===== src/rtl/weight_fetch_sequencer.sv =====
// weight_fetch_sequencer: walks a layer's weight memory (1-cycle read latency) and streams tagged weights over valid/ready.
// Define WFETCH_BIAS_EN to append a bias word (input index NUM_INPUTS) to every neuron.
module weight_fetch_sequencer #(
    parameter int NUM_INPUTS  = 5,
    parameter int NUM_NEURONS = 1,
    parameter int ADDR_WIDTH  = 10,
    parameter int DATA_WIDTH  = 16,
    parameter int IDX_WIDTH   = 8
) (
    input  logic                  clk,
    input  logic                  rst_n,
    input  logic                  start,
    input  logic                  abort,
    input  logic [ADDR_WIDTH-1:0] base_addr,
    output logic                  busy,
    output logic                  done,
    output logic                  mem_read_enable,
    output logic [ADDR_WIDTH-1:0] mem_read_addr,
    input  logic [DATA_WIDTH-1:0] mem_read_data,
    output logic                  w_valid,
    input  logic                  w_ready,
    output logic [DATA_WIDTH-1:0] w_data,
    output logic [IDX_WIDTH-1:0]  w_input_idx,
    output logic [IDX_WIDTH-1:0]  w_neuron_idx,
    output logic                  w_last_input,
    output logic                  w_last_neuron
);
`ifdef WFETCH_BIAS_EN
    localparam int WORDS_PER_NEURON = NUM_INPUTS + 1;
`else
    localparam int WORDS_PER_NEURON = NUM_INPUTS;
`endif
    typedef enum logic [1:0] {IDLE, FETCH, DRAIN, DONE} state_t;
    typedef struct packed {
        logic [IDX_WIDTH-1:0] input_idx;
        logic [IDX_WIDTH-1:0] neuron_idx;
        logic                 last_input;
        logic                 last_neuron;
    } tag_t;
    typedef struct packed {
        logic [DATA_WIDTH-1:0] data;
        tag_t                  tag;
    } word_t;

    state_t                state, state_next;
    logic [ADDR_WIDTH-1:0] addr;
    logic [IDX_WIDTH-1:0]  in_cnt, nrn_cnt;
    logic                  last_in, last_nrn, last_word, pop, inflight;
    logic [1:0]            count;
    logic [2:0]            occupancy;
    tag_t                  side;
    word_t                 fifo [2];

    assign last_in   = in_cnt == IDX_WIDTH'(WORDS_PER_NEURON - 1);
    assign last_nrn  = nrn_cnt == IDX_WIDTH'(NUM_NEURONS - 1);
    assign last_word = last_in && last_nrn;
    assign pop       = w_valid && w_ready;
    // Buffer slots still committed after this edge: stored + landing - leaving.
    assign occupancy = 3'(count) + 3'(inflight) - 3'(pop);

    always_ff @(posedge clk) begin
        if (!rst_n)
            state <= IDLE;
        else
            state <= state_next;
    end

    always_comb begin
        state_next      = state;
        busy            = state == FETCH || state == DRAIN;
        done            = state == DONE;
        mem_read_enable = 1'b0;
        case (state)
            IDLE:  state_next = start && !abort ? FETCH : IDLE;
            FETCH: begin
                mem_read_enable = !abort && occupancy < 3'd2;
                state_next      = abort ? IDLE : mem_read_enable && last_word ? DRAIN : FETCH;
            end
            DRAIN: state_next = abort ? IDLE : occupancy == 3'd0 ? DONE : DRAIN;
            DONE:  state_next = IDLE;
        endcase
    end

    always_ff @(posedge clk) begin
        if (!rst_n) begin
            addr     <= '0;
            in_cnt   <= '0;
            nrn_cnt  <= '0;
            inflight <= 1'b0;
            side     <= '0;
            count    <= '0;
            fifo[0]  <= '0;
            fifo[1]  <= '0;
        end else begin
            if (state == IDLE && start && !abort) begin
                addr    <= base_addr;
                in_cnt  <= '0;
                nrn_cnt <= '0;
            end
            if (mem_read_enable) begin
                addr    <= addr + ADDR_WIDTH'(1);
                in_cnt  <= last_in ? '0 : in_cnt + IDX_WIDTH'(1);
                nrn_cnt <= last_in ? nrn_cnt + IDX_WIDTH'(1) : nrn_cnt;
                side    <= '{in_cnt, nrn_cnt, last_in, last_nrn};
            end
            if (abort && busy) begin
                inflight <= 1'b0;
                count    <= '0;
            end else begin
                inflight <= mem_read_enable;
                count    <= count + 2'(inflight) - 2'(pop);
                if (pop)
                    fifo[0] <= fifo[1];
                if (inflight)
                    fifo[1'(count - 2'(pop))] <= '{mem_read_data, side};
            end
        end
    end

    assign w_valid       = count != 2'd0;
    assign mem_read_addr = addr;
    assign {w_data, w_input_idx, w_neuron_idx, w_last_input, w_last_neuron} = fifo[0];

endmodule


===== config.mk =====
export PLATFORM = ihp-sg13g2
export DESIGN_NAME = weight_fetch_sequencer
export DESIGN_NICKNAME = d
export VERILOG_FILES = /design/src/rtl/weight_fetch_sequencer.sv
export SDC_FILE = /design/constraint.sdc
export NUM_CORES = 1
export LEC_CHECK = 0
export ABC_AREA = 1
export CAP_MARGIN = 20
export CORE_MARGIN = 20
export CORE_UTILIZATION = 45
export CTS_CLUSTER_DIAMETER = 80
export DETAILED_ROUTE_END_ITERATION = 12
export DONT_BUFFER_PORTS = 1
export SYNTH_ARGS = -nofsm -noshare
export SYNTH_HDL_FRONTEND = slang
export SYNTH_SLANG_ARGS = --single-unit

===== constraint.sdc =====
create_clock -name clk -period 1.5 [get_ports clk]
set_clock_uncertainty 0.1 [all_clocks]
set_input_delay 0.3 -clock clk [delete_from_list [all_inputs] [get_ports clk]]
set_output_delay 0.3 -clock clk [all_outputs]
set_load 0.05 [all_outputs]

==> summary.txt, run 1 <==
Outcome
  – Status: finished, violations left
  – Failing checks: fanout limit, setup timing

Logic synthesis
  – Netlist cell types: 33
  – Total number of yosys warnings: 1
  – Leading area contributor after synthesis: dfrbpq_1
  – Post-synthesis instance total: 612
  – Leading post-synthesis cells by cell area: dfrbpq_1 57%, o21ai_1 8.0%, nand2_1 7.4%, a21oi_1 5.8%, nor2_1 3.5%
  – Seq cells post-synth: roughly 120
  – Syn avg cell area: 16.49 um2
  – Top-count cell post-synth: dfrbpq_1
  – Synthesized cell area: roughly 0.01 mm2
  – Post-synth top cells: 117 x dfrbpq_1, 103 x nand2_1, 89 x o21ai_1, 64 x a21oi_1, 59 x inv_1
  – Synth top area share: 0.5680
  – Synth Flop Type: dfrbpq_1
  – Seq/Total Area, Yosys: 0.5680

Worst setup path
  – Max FO, Critical Path: 3
  – Worst Setup Path Type: reg2out
  – CP top delay family: buffers and inverters
  – Crit path arrival time: 1.21 ns
  – Largest stage delay, worst path: 0.18 ns
  – Worst setup EP type: output pin
  – CP max stage cell: dfrbpq_2
  – Startpoint types: register
  – Req. time, crit path: 1.10 ns
  – Crit-path cells: inv_4 > nand3_1 > buf_1 > nand2_2 > nand3_1 > buf_8 > inv_8 > buf_16
  – Worst path bufs/invs: 5
  – Cell mode on critical path: nand3_1

Floorplan
  – Tap Cells: 0
  – Die Span Y: 189.8 um
  – I/O pin cnt: just under 80
  – Die width: 189.8 um
  – Standard-cell rows: 38
  – Die area: 0.03601 mm2
  – Core Region: 0.02144 mm2
  – Initial Util: 0.4706

Global route
  – Metal3 Use GR: 0.1158
  – GRT busiest layer: Metal2
  – Grt ovf: 0
  – Largest net degree at the start of global routing: 27
  – Initial antenna violation count: 0
  – Grt Metal2 use: 0.1915
  – Wire length of the first global-routing pass: 31,000 um
  – GR Util Metal4: 0
  – GRT Util Overall: 0.07468
  – Number of global-route vias before repair: ~4,800

Timing
  – RSZ-0062 raised after global routing: yes
  – Worst-Margin Slew: 0.3074 ns
  – Max-fanout violation count: 1
  – Number of hold violations in the final report: 0
  – Final worst slack: -0.1078 ns
  – Setup TNS: -0.5372 ns
  – Fmax: between 0.6 and 0.7 GHz
  – Period minus WS final: 1.608 ns
  – Final setup vio count: 9
  – Max-slew headroom: 0.8774
  – Hold_ws: 0.03206 ns
  – Final Max Tran Viols: 0
  – Crit share post-route: 1.072

Power
  – PwrDens: 679.0 mW/mm2
  – VDD IR max: 6185 uV
  – Total power: approximately 9.2 mW
  – Pleak: 594.1 nW

Clock network
  – Clock Sinks: roughly 120
  – CTS H-tree lvls: 5
  – Clock root buffer: buf_8
  – Cts bufs inserted: 49
  – CTS Buffer Depth: 3
  – Worst-Skew Late Latency: 0.37 ns
  – Clock Pin Slew Worst Setup and Hold Paths: 0.02 ns
  – CTS tree: done

Place
  – I/O Buffers: 0
  – Routability congestion estimate: roughly 0.51
  – Placed Cells incl. Taps: 760
  – Hpwl dp: around 14,000 um

Route
  – Routed vias: 4,690
  – Wire per inst: 22.94 um
  – Metal4 wire length: 386 um
  – First-iteration detailed-routing DRC count: 203
  – Metal3 wire len: ~8600 um
  – Antenna viol nets, final: 0
  – DRT Pass-1 Iters: 4
  – Routed wire length: 19,940 um
  – Avg Vias per Cell: 5.397
  – Wire length on Metal2: ~11,000 um
  – Post-route DRC violation count: 0

Min path
  – Hold Crit Class: in2reg

Cells and area
  – Final Non-Filler Cells: 869
  – P&R area growth vs syn: 34.20%
  – Final core area utilization: 0.6316
  – Layout net count: 890
  – Inserted Diodes: 0
  – Share of post-route cells with drive strength above 1: 0.1507

Job
  – Maxcap violations: 0
==> flip-flops by register name, summed over array words and instances (netlist names) <==
register,count
fifo,68
side,18
mem_read_addr,10
in_cnt,8
nrn_cnt,8
count,2
state,2
inflight,1
==> placed cells by master, fill, tap and decap left out, types with 3 or more instances in the layout <==
cell and count:
buf_1 59, xor2_1 3, nor2_2 4, buf_8 48, nor2_1 45, dfrbpq_1 114
a221oi_1 12, xnor2_1 5, buf_4 6, inv_1 70, nor2b_1 5, nor3_1 6
nor2b_2 3, a21oi_2 11, nand2_2 18, dfrbpq_2 3, a22oi_1 7, nand2_1 96
a21oi_1 60, buf_2 12, buf_16 17, dlygate4sd3_1 24, tiehi 117, nand3_1 13
o21ai_1 89, inv_4 4
==> final timing paths <==
path,slack (ns),startpoint,end,depth (start not counted)
worst min register to register,0.19,fifo[1][14],fifo[1][14],2
worst max-delay path,-0.11,count[0],mem_read_enable,8
worst min-delay path,0.03,abort,count[1],3
worst max register to register,-0.06,count[0],nrn_cnt[6],12
==> where the power goes <==
part / internal [mW] / switching, mW
clock network: 3.18 / 1.23
registers: 4.32 / 0.109
logic: 0.139 / 0.210
total: 7.65 / 1.55
==> stage by stage <==
| stage | area [um2] | worst slack (ns) |
|---|---|---|
| global route | 13540 | -0.1715 |
| finish | 13540 | -0.1078 |
| CTS | 13230 | -0.05995 |
| global placement | 11090 | 0.05427 |
| floorplan | 10960 | 0.01340 |
| detailed placement | 11090 | 0.007876 |
==> per-layer routing <==
metal / up-vias / part of all wire
Metal2: 2111 / 0.55
Metal3: 68 / 0.43
Metal5: - / 0
Metal4: 0 / 0.019
Metal1: 2511 / -
==> final cells by class <==
type,instances,area (um2)
fill,1060,7900
sequential,117,5737
multi-input combinational,392,3580
clock buffer,50,1511
timing repair buffer,116,1408
tie,117,849.1
inverter,66,397.4
clock inverter,11,59.88
==> repair_timing <==
item	in CTS	in global routing
gates resized for setup	16	42
pin swaps	4	16
setup buffers	13	14
hold endpoints to repair	65	0
hold buffers	24	0
endpoints found under the setup margin	1	81
==> tightest hold or removal path: cells and delay by family <==
| kind | cells | cell delay (ns) |
|---|---|---|
| AND/OR/NAND/NOR | 1 | 0.05 |
| AO/OA/AOI/OAI | 2 | 0.11 |
==> logic make-up (layout without fill, tap and decap cells) <==
logic type                after synthesis  count (layout)  synth area share
buffers and inverters                 102             243           0.08414
other                                   1             117         0.0007192
AOI/OAI and AO/OA                     181             181            0.1749
and+or+nand+nor                       202             202            0.1589
xor gates and xnor gates                8               8           0.01151
DFF                                   117             117            0.5680
muxes                                   1               1          0.001798
Power figures use the tool's default switching activity.
==> inputs of run 2 (changes only) <==
--- a/config.mk
+++ b/config.mk
@@ -12,6 +12,7 @@
 export CTS_CLUSTER_DIAMETER = 80
 export DETAILED_ROUTE_END_ITERATION = 12
 export DONT_BUFFER_PORTS = 1
+export PLACE_DENSITY_LB_ADDON = 0.3
 export SYNTH_ARGS = -nofsm -noshare
 export SYNTH_HDL_FRONTEND = slang
 export SYNTH_SLANG_ARGS = --single-unit
==> run 2 against run 1 <==
Net effect:
- the flow still finishes with violations (fanout limit, setup timing)
- sequential power about the same
- first-iteration DRC count grew 7.9%
- fmax is 4.8% higher
- global-route usage hardly changed
- core utilization down 1.2 points
- register-to-register slack improved by 0.14 ns
- final area down 1.9%
==> summary.txt, run 2 (synthesized netlist as in run 1, its figures left out) <==
Outcome
  – Status: finished, violations left
  – Failing checks: fanout limit, setup timing

Route
  – Antenna viol nets, final: 0 (unchanged)
  – DRT Pass-1 Iters: 4 (unchanged)
  – Avg Vias per Cell: 5.401 (about the same)
  – First-iteration detailed-routing DRC count: 219 (+7.9%)
  – Routed vias: 4,618 (-1.5%)
  – Routed wire length: 20,040 um (+0.50%)
  – Post-route DRC violation count: 0 (unchanged)
  – Wire per inst: 23.43 um (+2.1%)

Cells and area
  – Commonest non-fill, non-tap cell in the layout: tiehi
  – FILL cells: 1,090 (+2.8%)
  – Max FFs per register: 68 (unchanged)
  – Biggest register: fifo
  – P&R area growth vs syn: 31.59%
  – Inserted Diodes: 0 (unchanged)
  – Most frequent cells in the layout: 117 x tiehi, 114 x dfrbpq_1, 100 x nand2_1
  – Fin area: 0.01328 mm2 (-1.9%)
  – Share of post-route cells with drive strength above 1: 0.1404 (-0.01040)
  – Layout net count: 876 (-1.6%)

Clock network
  – Clock root buffer: buf_8
  – Cts bufs inserted: 49 (unchanged)
  – CTS Buffer Depth: 3 (unchanged)
  – Clock Sinks: 117 (unchanged)
  – CTS tree: done
  – Clock Pin Slew Worst Setup and Hold Paths: 0.02 ns (about the same)
  – CTS H-tree lvls: 5 (unchanged)
  – Worst-Skew Late Latency: 0.37 ns (about the same)

Worst setup path
  – Levels on crit path: 7 (-1)
  – Largest stage delay, worst path: 0.18 ns (about the same)
  – Crit-path cells: inv_4 > nand3_1 > buf_1 > nand2_2 > nand3_1 > buf_4 > inv_8
  – CP max stage cell: dfrbpq_2
  – Max FO, Critical Path: 7 (+4)
  – Worst Setup Path Type: reg2out
  – Worst setup EP type: output pin
  – Crit path arrival time: 1.13 ns (-0.08 ns)
  – CP top delay family: buffers and inverters
  – Worst path bufs/invs: 4 (-1)
  – Cell mode on critical path: nand3_1
  – Worst r2r path cells: 13 (+1)
  – Startpoint types: register
  – Req. time, crit path: 1.10 ns (about the same)

Power
  – VDD IR max: 7322 uV (+18%)
  – Combinational share of power: 0.035 (-0.003)
  – PwrDens: 690.3 mW/mm2 (+1.7%)
  – Pleak: 601.6 nW (+1.3%)
  – Int Power: 7.621 mW (-0.34%)
  – Switching power: 1.545 mW (-0.23%)
  – Switch share: 0.1686 (about the same)
  – Sequential share of power: 0.483 (about the same)
  – Clock power share: 0.482 (+0.002)

Floorplan
  – Initial Util: 0.4706 (unchanged)
  – Tap Cells: 0 (unchanged)
  – Standard-cell rows: 38 (unchanged)
  – Die Span Y: 189.8 um (unchanged)
  – Core Region: 0.02144 mm2 (unchanged)
  – I/O pin cnt: 79 (unchanged)
  – Die area: 0.03601 mm2 (unchanged)
  – Die width: 189.8 um (unchanged)

Place
  – Placed Area: 0.01106 mm2 (-0.28%)
  – Hpwl dp: 14,140 um (-2.1%)
  – Routability congestion estimate: 0.5255 (+2.4%)
  – I/O Buffers: 0 (unchanged)

Min path
  – Hold Crit Class: in2reg
  – Hold path cells: 2 (-1)

Timing
  – Final Max Tran Viols: 0 (unchanged)
  – Period minus WS final: 1.535 ns (-0.07296 ns)
  – Max-slew headroom: 0.8804 (+0.002994)
  – Hold_ws: 0.01340 ns (-0.01866 ns)
  – Final worst slack: -0.03479 ns (+0.07296 ns)
  – Max-fanout violation count: 1 (unchanged)
  – Final setup vio count: 1 (-8)
  – Number of hold violations in the final report: 0 (unchanged)
  – Fmax: 0.6516 GHz (+4.8%)
  – Setup TNS: -0.03479 ns (+0.5024 ns)
  – Crit share post-route: 1.023 (-0.04864)
  – Worst-Margin Slew: 0.2998 ns (-0.007508 ns)
  – RSZ-0062 raised after global routing: yes

Global route
  – Largest net degree at the start of global routing: 27 (unchanged)
  – Initial antenna violation count: 0 (unchanged)
  – Number of global-route vias before repair: 4,746 (-0.11%)
  – Grt ovf: 0 (unchanged)
  – Wire length of the first global-routing pass: 30,990 um (about the same)
  – GRT Util Overall: 0.07430 (-0.0003788)

Job
  – Maxcap violations: 0 (unchanged)
[run 2: cell count changes in the layout (fill, tap and decap cells not counted), moves of 3 or more]
| cell | previous run | this run |
|---|---|---|
| nor2_2 | 4 | 1 |
| a21oi_1 | 60 | 63 |
| nand2_2 | 18 | 14 |
| nor2_1 | 45 | 48 |
| buf_8 | 48 | 39 |
| a21oi_2 | 11 | 8 |
| buf_4 | 6 | 13 |
| buf_1 | 59 | 48 |
| nand2_1 | 96 | 100 |
[run 2: per-layer routing]
layer,track usage,routed length [um]
Metal3,0.1180,8802
Metal5,0,0
Metal4,0,478
Metal2,0.1869,10750
[run 2: worst reg2reg max path, delay by kind of cell (launching register included)]
family / cells / stage delay, ns
flops: 1 / 0.18
compound gates: 2 / 0.16
buf+inv: 6 / 0.47
simple gates: 5 / 0.37
[run 2: power groups by stage]
stage | clock, mW | sequential, mW | combinational (mW)
final | 4.42 | 4.43 | 0.318
after global routing | 4.63 | 4.44 | 0.351
after CTS | 4.45 | 4.43 | 0.296
after detailed placement | 0 | 4.46 | 0.244
after global placement | 0 | 4.46 | 0.238
after floorplan | 0 | 4.47 | 0.192
[run 2: area by class of cell]
| type | count | area (um2) | share of cell area |
|---|---|---|---|
| Timing Repair Buffer | 102 | 1165 | 0.08772 |
| Multi-Input combinational cell | 392 | 3553 | 0.2675 |
| Clock inverter | 11 | 59.88 | 0.004509 |
| Clock buffer | 50 | 1511 | 0.1138 |
| Inverter | 66 | 404.6 | 0.03047 |
| Sequential cell | 117 | 5737 | 0.4320 |
| Tie cell | 117 | 849.1 | 0.06394 |
[run 2: what timing repair did]
item,CTS,global route
pin swaps,2,5
gates cloned,0,0
hold buffers,23,0
setup endpoints to repair,15,76
setup buffers,5,7
gates resized for setup,6,29
endpoints found under the hold margin,64,0
[run 2: final timing paths]
| kind | from | endpoint | slack, ns |
|---|---|---|---|
| hold reg to reg | fifo[1][28] | fifo[1][28] | 0.19 |
| hold / removal | base_addr[8] | mem_read_addr[8] | 0.01 |
| setup / recovery | count[0] | mem_read_enable | -0.03 |
| setup reg to reg | count[0] | fifo[0][33] | 0.08 |
[run 2: metrics by stage]
step           setup WS (ns)  power [mW]    util  std cells
2_1_floorplan        0.01340       4.659       -        728
3_3_place_gp         0.03314       4.700  0.5156        755
3_5_place_dp        -0.01520       4.708  0.5156        755
4_1_cts             -0.01844       9.183  0.6093        844
5_1_grt              -0.1251       9.414  0.6193        855
6_report            -0.03479       9.167  0.6193        855
==> inputs of run 3 (changes only) <==
==> constraint.sdc (replaced) <==
create_clock -name clk -period 1.6 [get_ports clk]
set_clock_uncertainty 0.1 [all_clocks]
set_input_delay 0.32 -clock clk [delete_from_list [all_inputs] [get_ports clk]]
set_output_delay 0.32 -clock clk [all_outputs]
set_load 0.05 [all_outputs]
==> run 3 against run 2 <==
Net effect:
- the flow finishes with violations (fanout limit)
- critical path depth rose by 1
- combinational power fell by 14%
- via count increased by 0.48%
- cell count shrank 1.3%
- sequential power fell by 6.1%
- setup slack improved by 0.048 ns
- critical path type unchanged
- largest cell class unchanged
- highest routed layer unchanged
==> summary.txt, run 3 (synthesized netlist as in run 1, its figures left out) <==
Outcome
  – Status: finished, violations left
  – Failing checks: fanout limit

Route
  – Wire per inst: 23.12 um (-1.3%)
  – DRT Pass-1 Iters: 5 (+1)
  – First-iteration detailed-routing DRC count: 295 (+35%)
  – Post-route DRC violation count: 0 (unchanged)
  – Routed wire length: 19,510 um (-2.6%)
  – Routed vias: 4,640 (+0.48%)
  – Avg Vias per Cell: 5.498 (+1.8%)
  – Antenna viol nets, final: 0 (unchanged)

Power
  – Clock power share: 0.483 (about the same)
  – PwrDens: 660.3 mW/mm2 (-4.3%)
  – Int Power: 7.122 mW (-6.6%)
  – Total power: 8.572 mW (-6.5%)
  – Sequential share of power: 0.485 (+0.002)
  – Switching power: 1.449 mW (-6.2%)
  – VDD IR max: 6932 uV (-5.3%)
  – Combinational share of power: 0.032 (-0.003)
  – Switch share: 0.1691 (+0.0005413)
  – Pleak: 616.5 nW (+2.5%)

Worst setup path
  – Worst setup EP type: output pin
  – Worst path bufs/invs: 4 (unchanged)
  – Largest stage delay, worst path: 0.18 ns (about the same)
  – CP top delay family: buffers and inverters
  – CP max stage cell: dfrbpq_2
  – Worst Setup Path Type: reg2out
  – Req. time, crit path: 1.18 ns (+0.08 ns)
  – Crit-path cells: inv_4 > nand3_1 > o21ai_1 > nand2_2 > nand3_1 > buf_2 > inv_4 > buf_16
  – Max FO, Critical Path: 5 (-2)
  – Crit path arrival time: 1.17 ns (+0.04 ns)
  – Startpoint types: register

Timing
  – Final setup vio count: 0 (-1)
  – Final Max Tran Viols: 0 (unchanged)
  – Number of hold violations in the final report: 0 (unchanged)
  – Max-fanout violation count: 1 (unchanged)
  – RSZ-0062 raised after global routing: yes
  – Period minus WS final: around 1.6 ns
  – Fmax: 0.6302 GHz
  – Crit share post-route: 0.9917
  – Max-slew headroom: 0.8486 (-0.03182)
  – Worst-Margin Slew: 0.3796 ns (+0.07979 ns)
  – Final worst slack: 0.01327 ns (+0.04806 ns)

Global route
  – GRT busiest layer: Metal2
  – Initial antenna violation count: 0 (unchanged)
  – GR Util Metal4: 0 (unchanged)
  – Grt Metal2 use: 0.1855 (-0.001484)
  – Wire length of the first global-routing pass: 30,610 um (-1.2%)
  – GRT Util Overall: 0.07414 (-0.0001623)
  – Grt ovf: 0 (unchanged)
  – Metal3 Use GR: 0.1186 (+0.0005737)
  – Number of global-route vias before repair: 4,701 (-0.95%)
  – Largest net degree at the start of global routing: 24 (-11%)

Floorplan
  – Initial Util: 0.4706 (unchanged)
  – Standard-cell rows: 38 (unchanged)
  – Die Span Y: 189.8 um (unchanged)
  – Die area: 0.03601 mm2 (unchanged)
  – I/O pin cnt: 79 (unchanged)
  – Core Region: 0.02144 mm2 (unchanged)
  – Die width: 189.8 um (unchanged)
  – Tap Cells: 0 (unchanged)

Clock network
  – Clock Sinks: 117 (unchanged)
  – Cts bufs inserted: 49 (unchanged)
  – CTS tree: done
  – CTS Buffer Depth: 3 (unchanged)
  – Clock Pin Slew Worst Setup and Hold Paths: 0.02 ns (about the same)
  – Clock root buffer: buf_8
  – Worst-Skew Late Latency: 0.37 ns (about the same)
  – CTS H-tree lvls: 5 (unchanged)

Cells and area
  – FILL cells: 1,089 (-0.092%)
  – P&R area growth vs syn: 28.64%
  – Layout net count: 866 (-1.1%)
  – Biggest register: fifo
  – Most frequent cells in the layout: 117 x tiehi, 115 x dfrbpq_1, 103 x nand2_1
  – Inserted Diodes: 0 (unchanged)
  – Commonest non-fill, non-tap cell in the layout: tiehi
  – Final Non-Filler Cells: 844 (-1.3%)
  – Final core area utilization: 0.6054 (-0.01388)
  – Max FFs per register: 68 (unchanged)
  – Share of post-route cells with drive strength above 1: 0.1114 (-0.02898)

Place
  – Hpwl dp: 14,320 um (+1.3%)
  – I/O Buffers: 0 (unchanged)
  – Routability congestion estimate: 0.5309 (+1.0%)
  – Dpl ws: 0.07844 ns (+0.09364 ns)
  – Placed Cells incl. Taps: 751 (-0.53%)

Job
  – Maxcap violations: 0 (unchanged)

Min path
  – Hold Crit Class: in2reg
-- run 3: routing by layer --
metal | vias up | wire length [um] | part of all wire
Metal1 | 2470 | - | -
Metal2 | 2079 | 10200 | 0.52
Metal3 | 91 | 8833 | 0.45
Metal4 | 0 | 473 | 0.024
Metal5 | - | 0 | 0
-- run 3: cell type report --
type,instances,area (um2),area share
tie,117,849.1,0.06541
clock inverter,11,59.88,0.004612
inverter,66,382.8,0.02949
timing repair buffer,92,936.2,0.07212
multi-input combinational,392,3514,0.2707
clock buffer,49,1504,0.1159
sequential,117,5735,0.4418
-- run 3: timing repair --
item,4_1_cts,5_1_grt
endpoints found under the hold margin,54,0
setup buffers,3,7
endpoints found under the setup margin,1,8
hold buffers,19,0
resized for setup,1,5
pin swaps,1,3
-- run 3: final timing paths --
kind                                    from                to  slack [ns]  cells after the start
worst max-delay path                count[0]   mem_read_enable        0.01                      8
worst min-delay path            base_addr[8]  mem_read_addr[8]        0.02                      2
worst max register to register      state[1]       fifo[0][19]        0.12                      9
worst min register to register   fifo[1][21]       fifo[0][21]        0.19                      2
-- run 3: power by group through the flow --
stage          clock [mW]  combinational (mW)  sequential (mW)
2_1_floorplan           0               0.177             4.19
3_3_place_gp            0               0.214             4.19
4_1_cts              4.19               0.260             4.16
5_1_grt              4.36               0.306             4.16
3_5_place_dp            0               0.219             4.19
6_report             4.14               0.273             4.16
-- run 3: per-stage QoR --
stage / instance area [um2] / hold WS (ns) / setup TNS, ns
after floorplan: 10930 / 0.1670 / 0
after global placement: 10970 / 0.1794 / 0
after detailed placement: 10970 / 0.1822 / 0
after CTS: 12870 / 0.001682 / 0
after global routing: 12980 / 0.01624 / -0.06261
final: 12980 / 0.02286 / 0
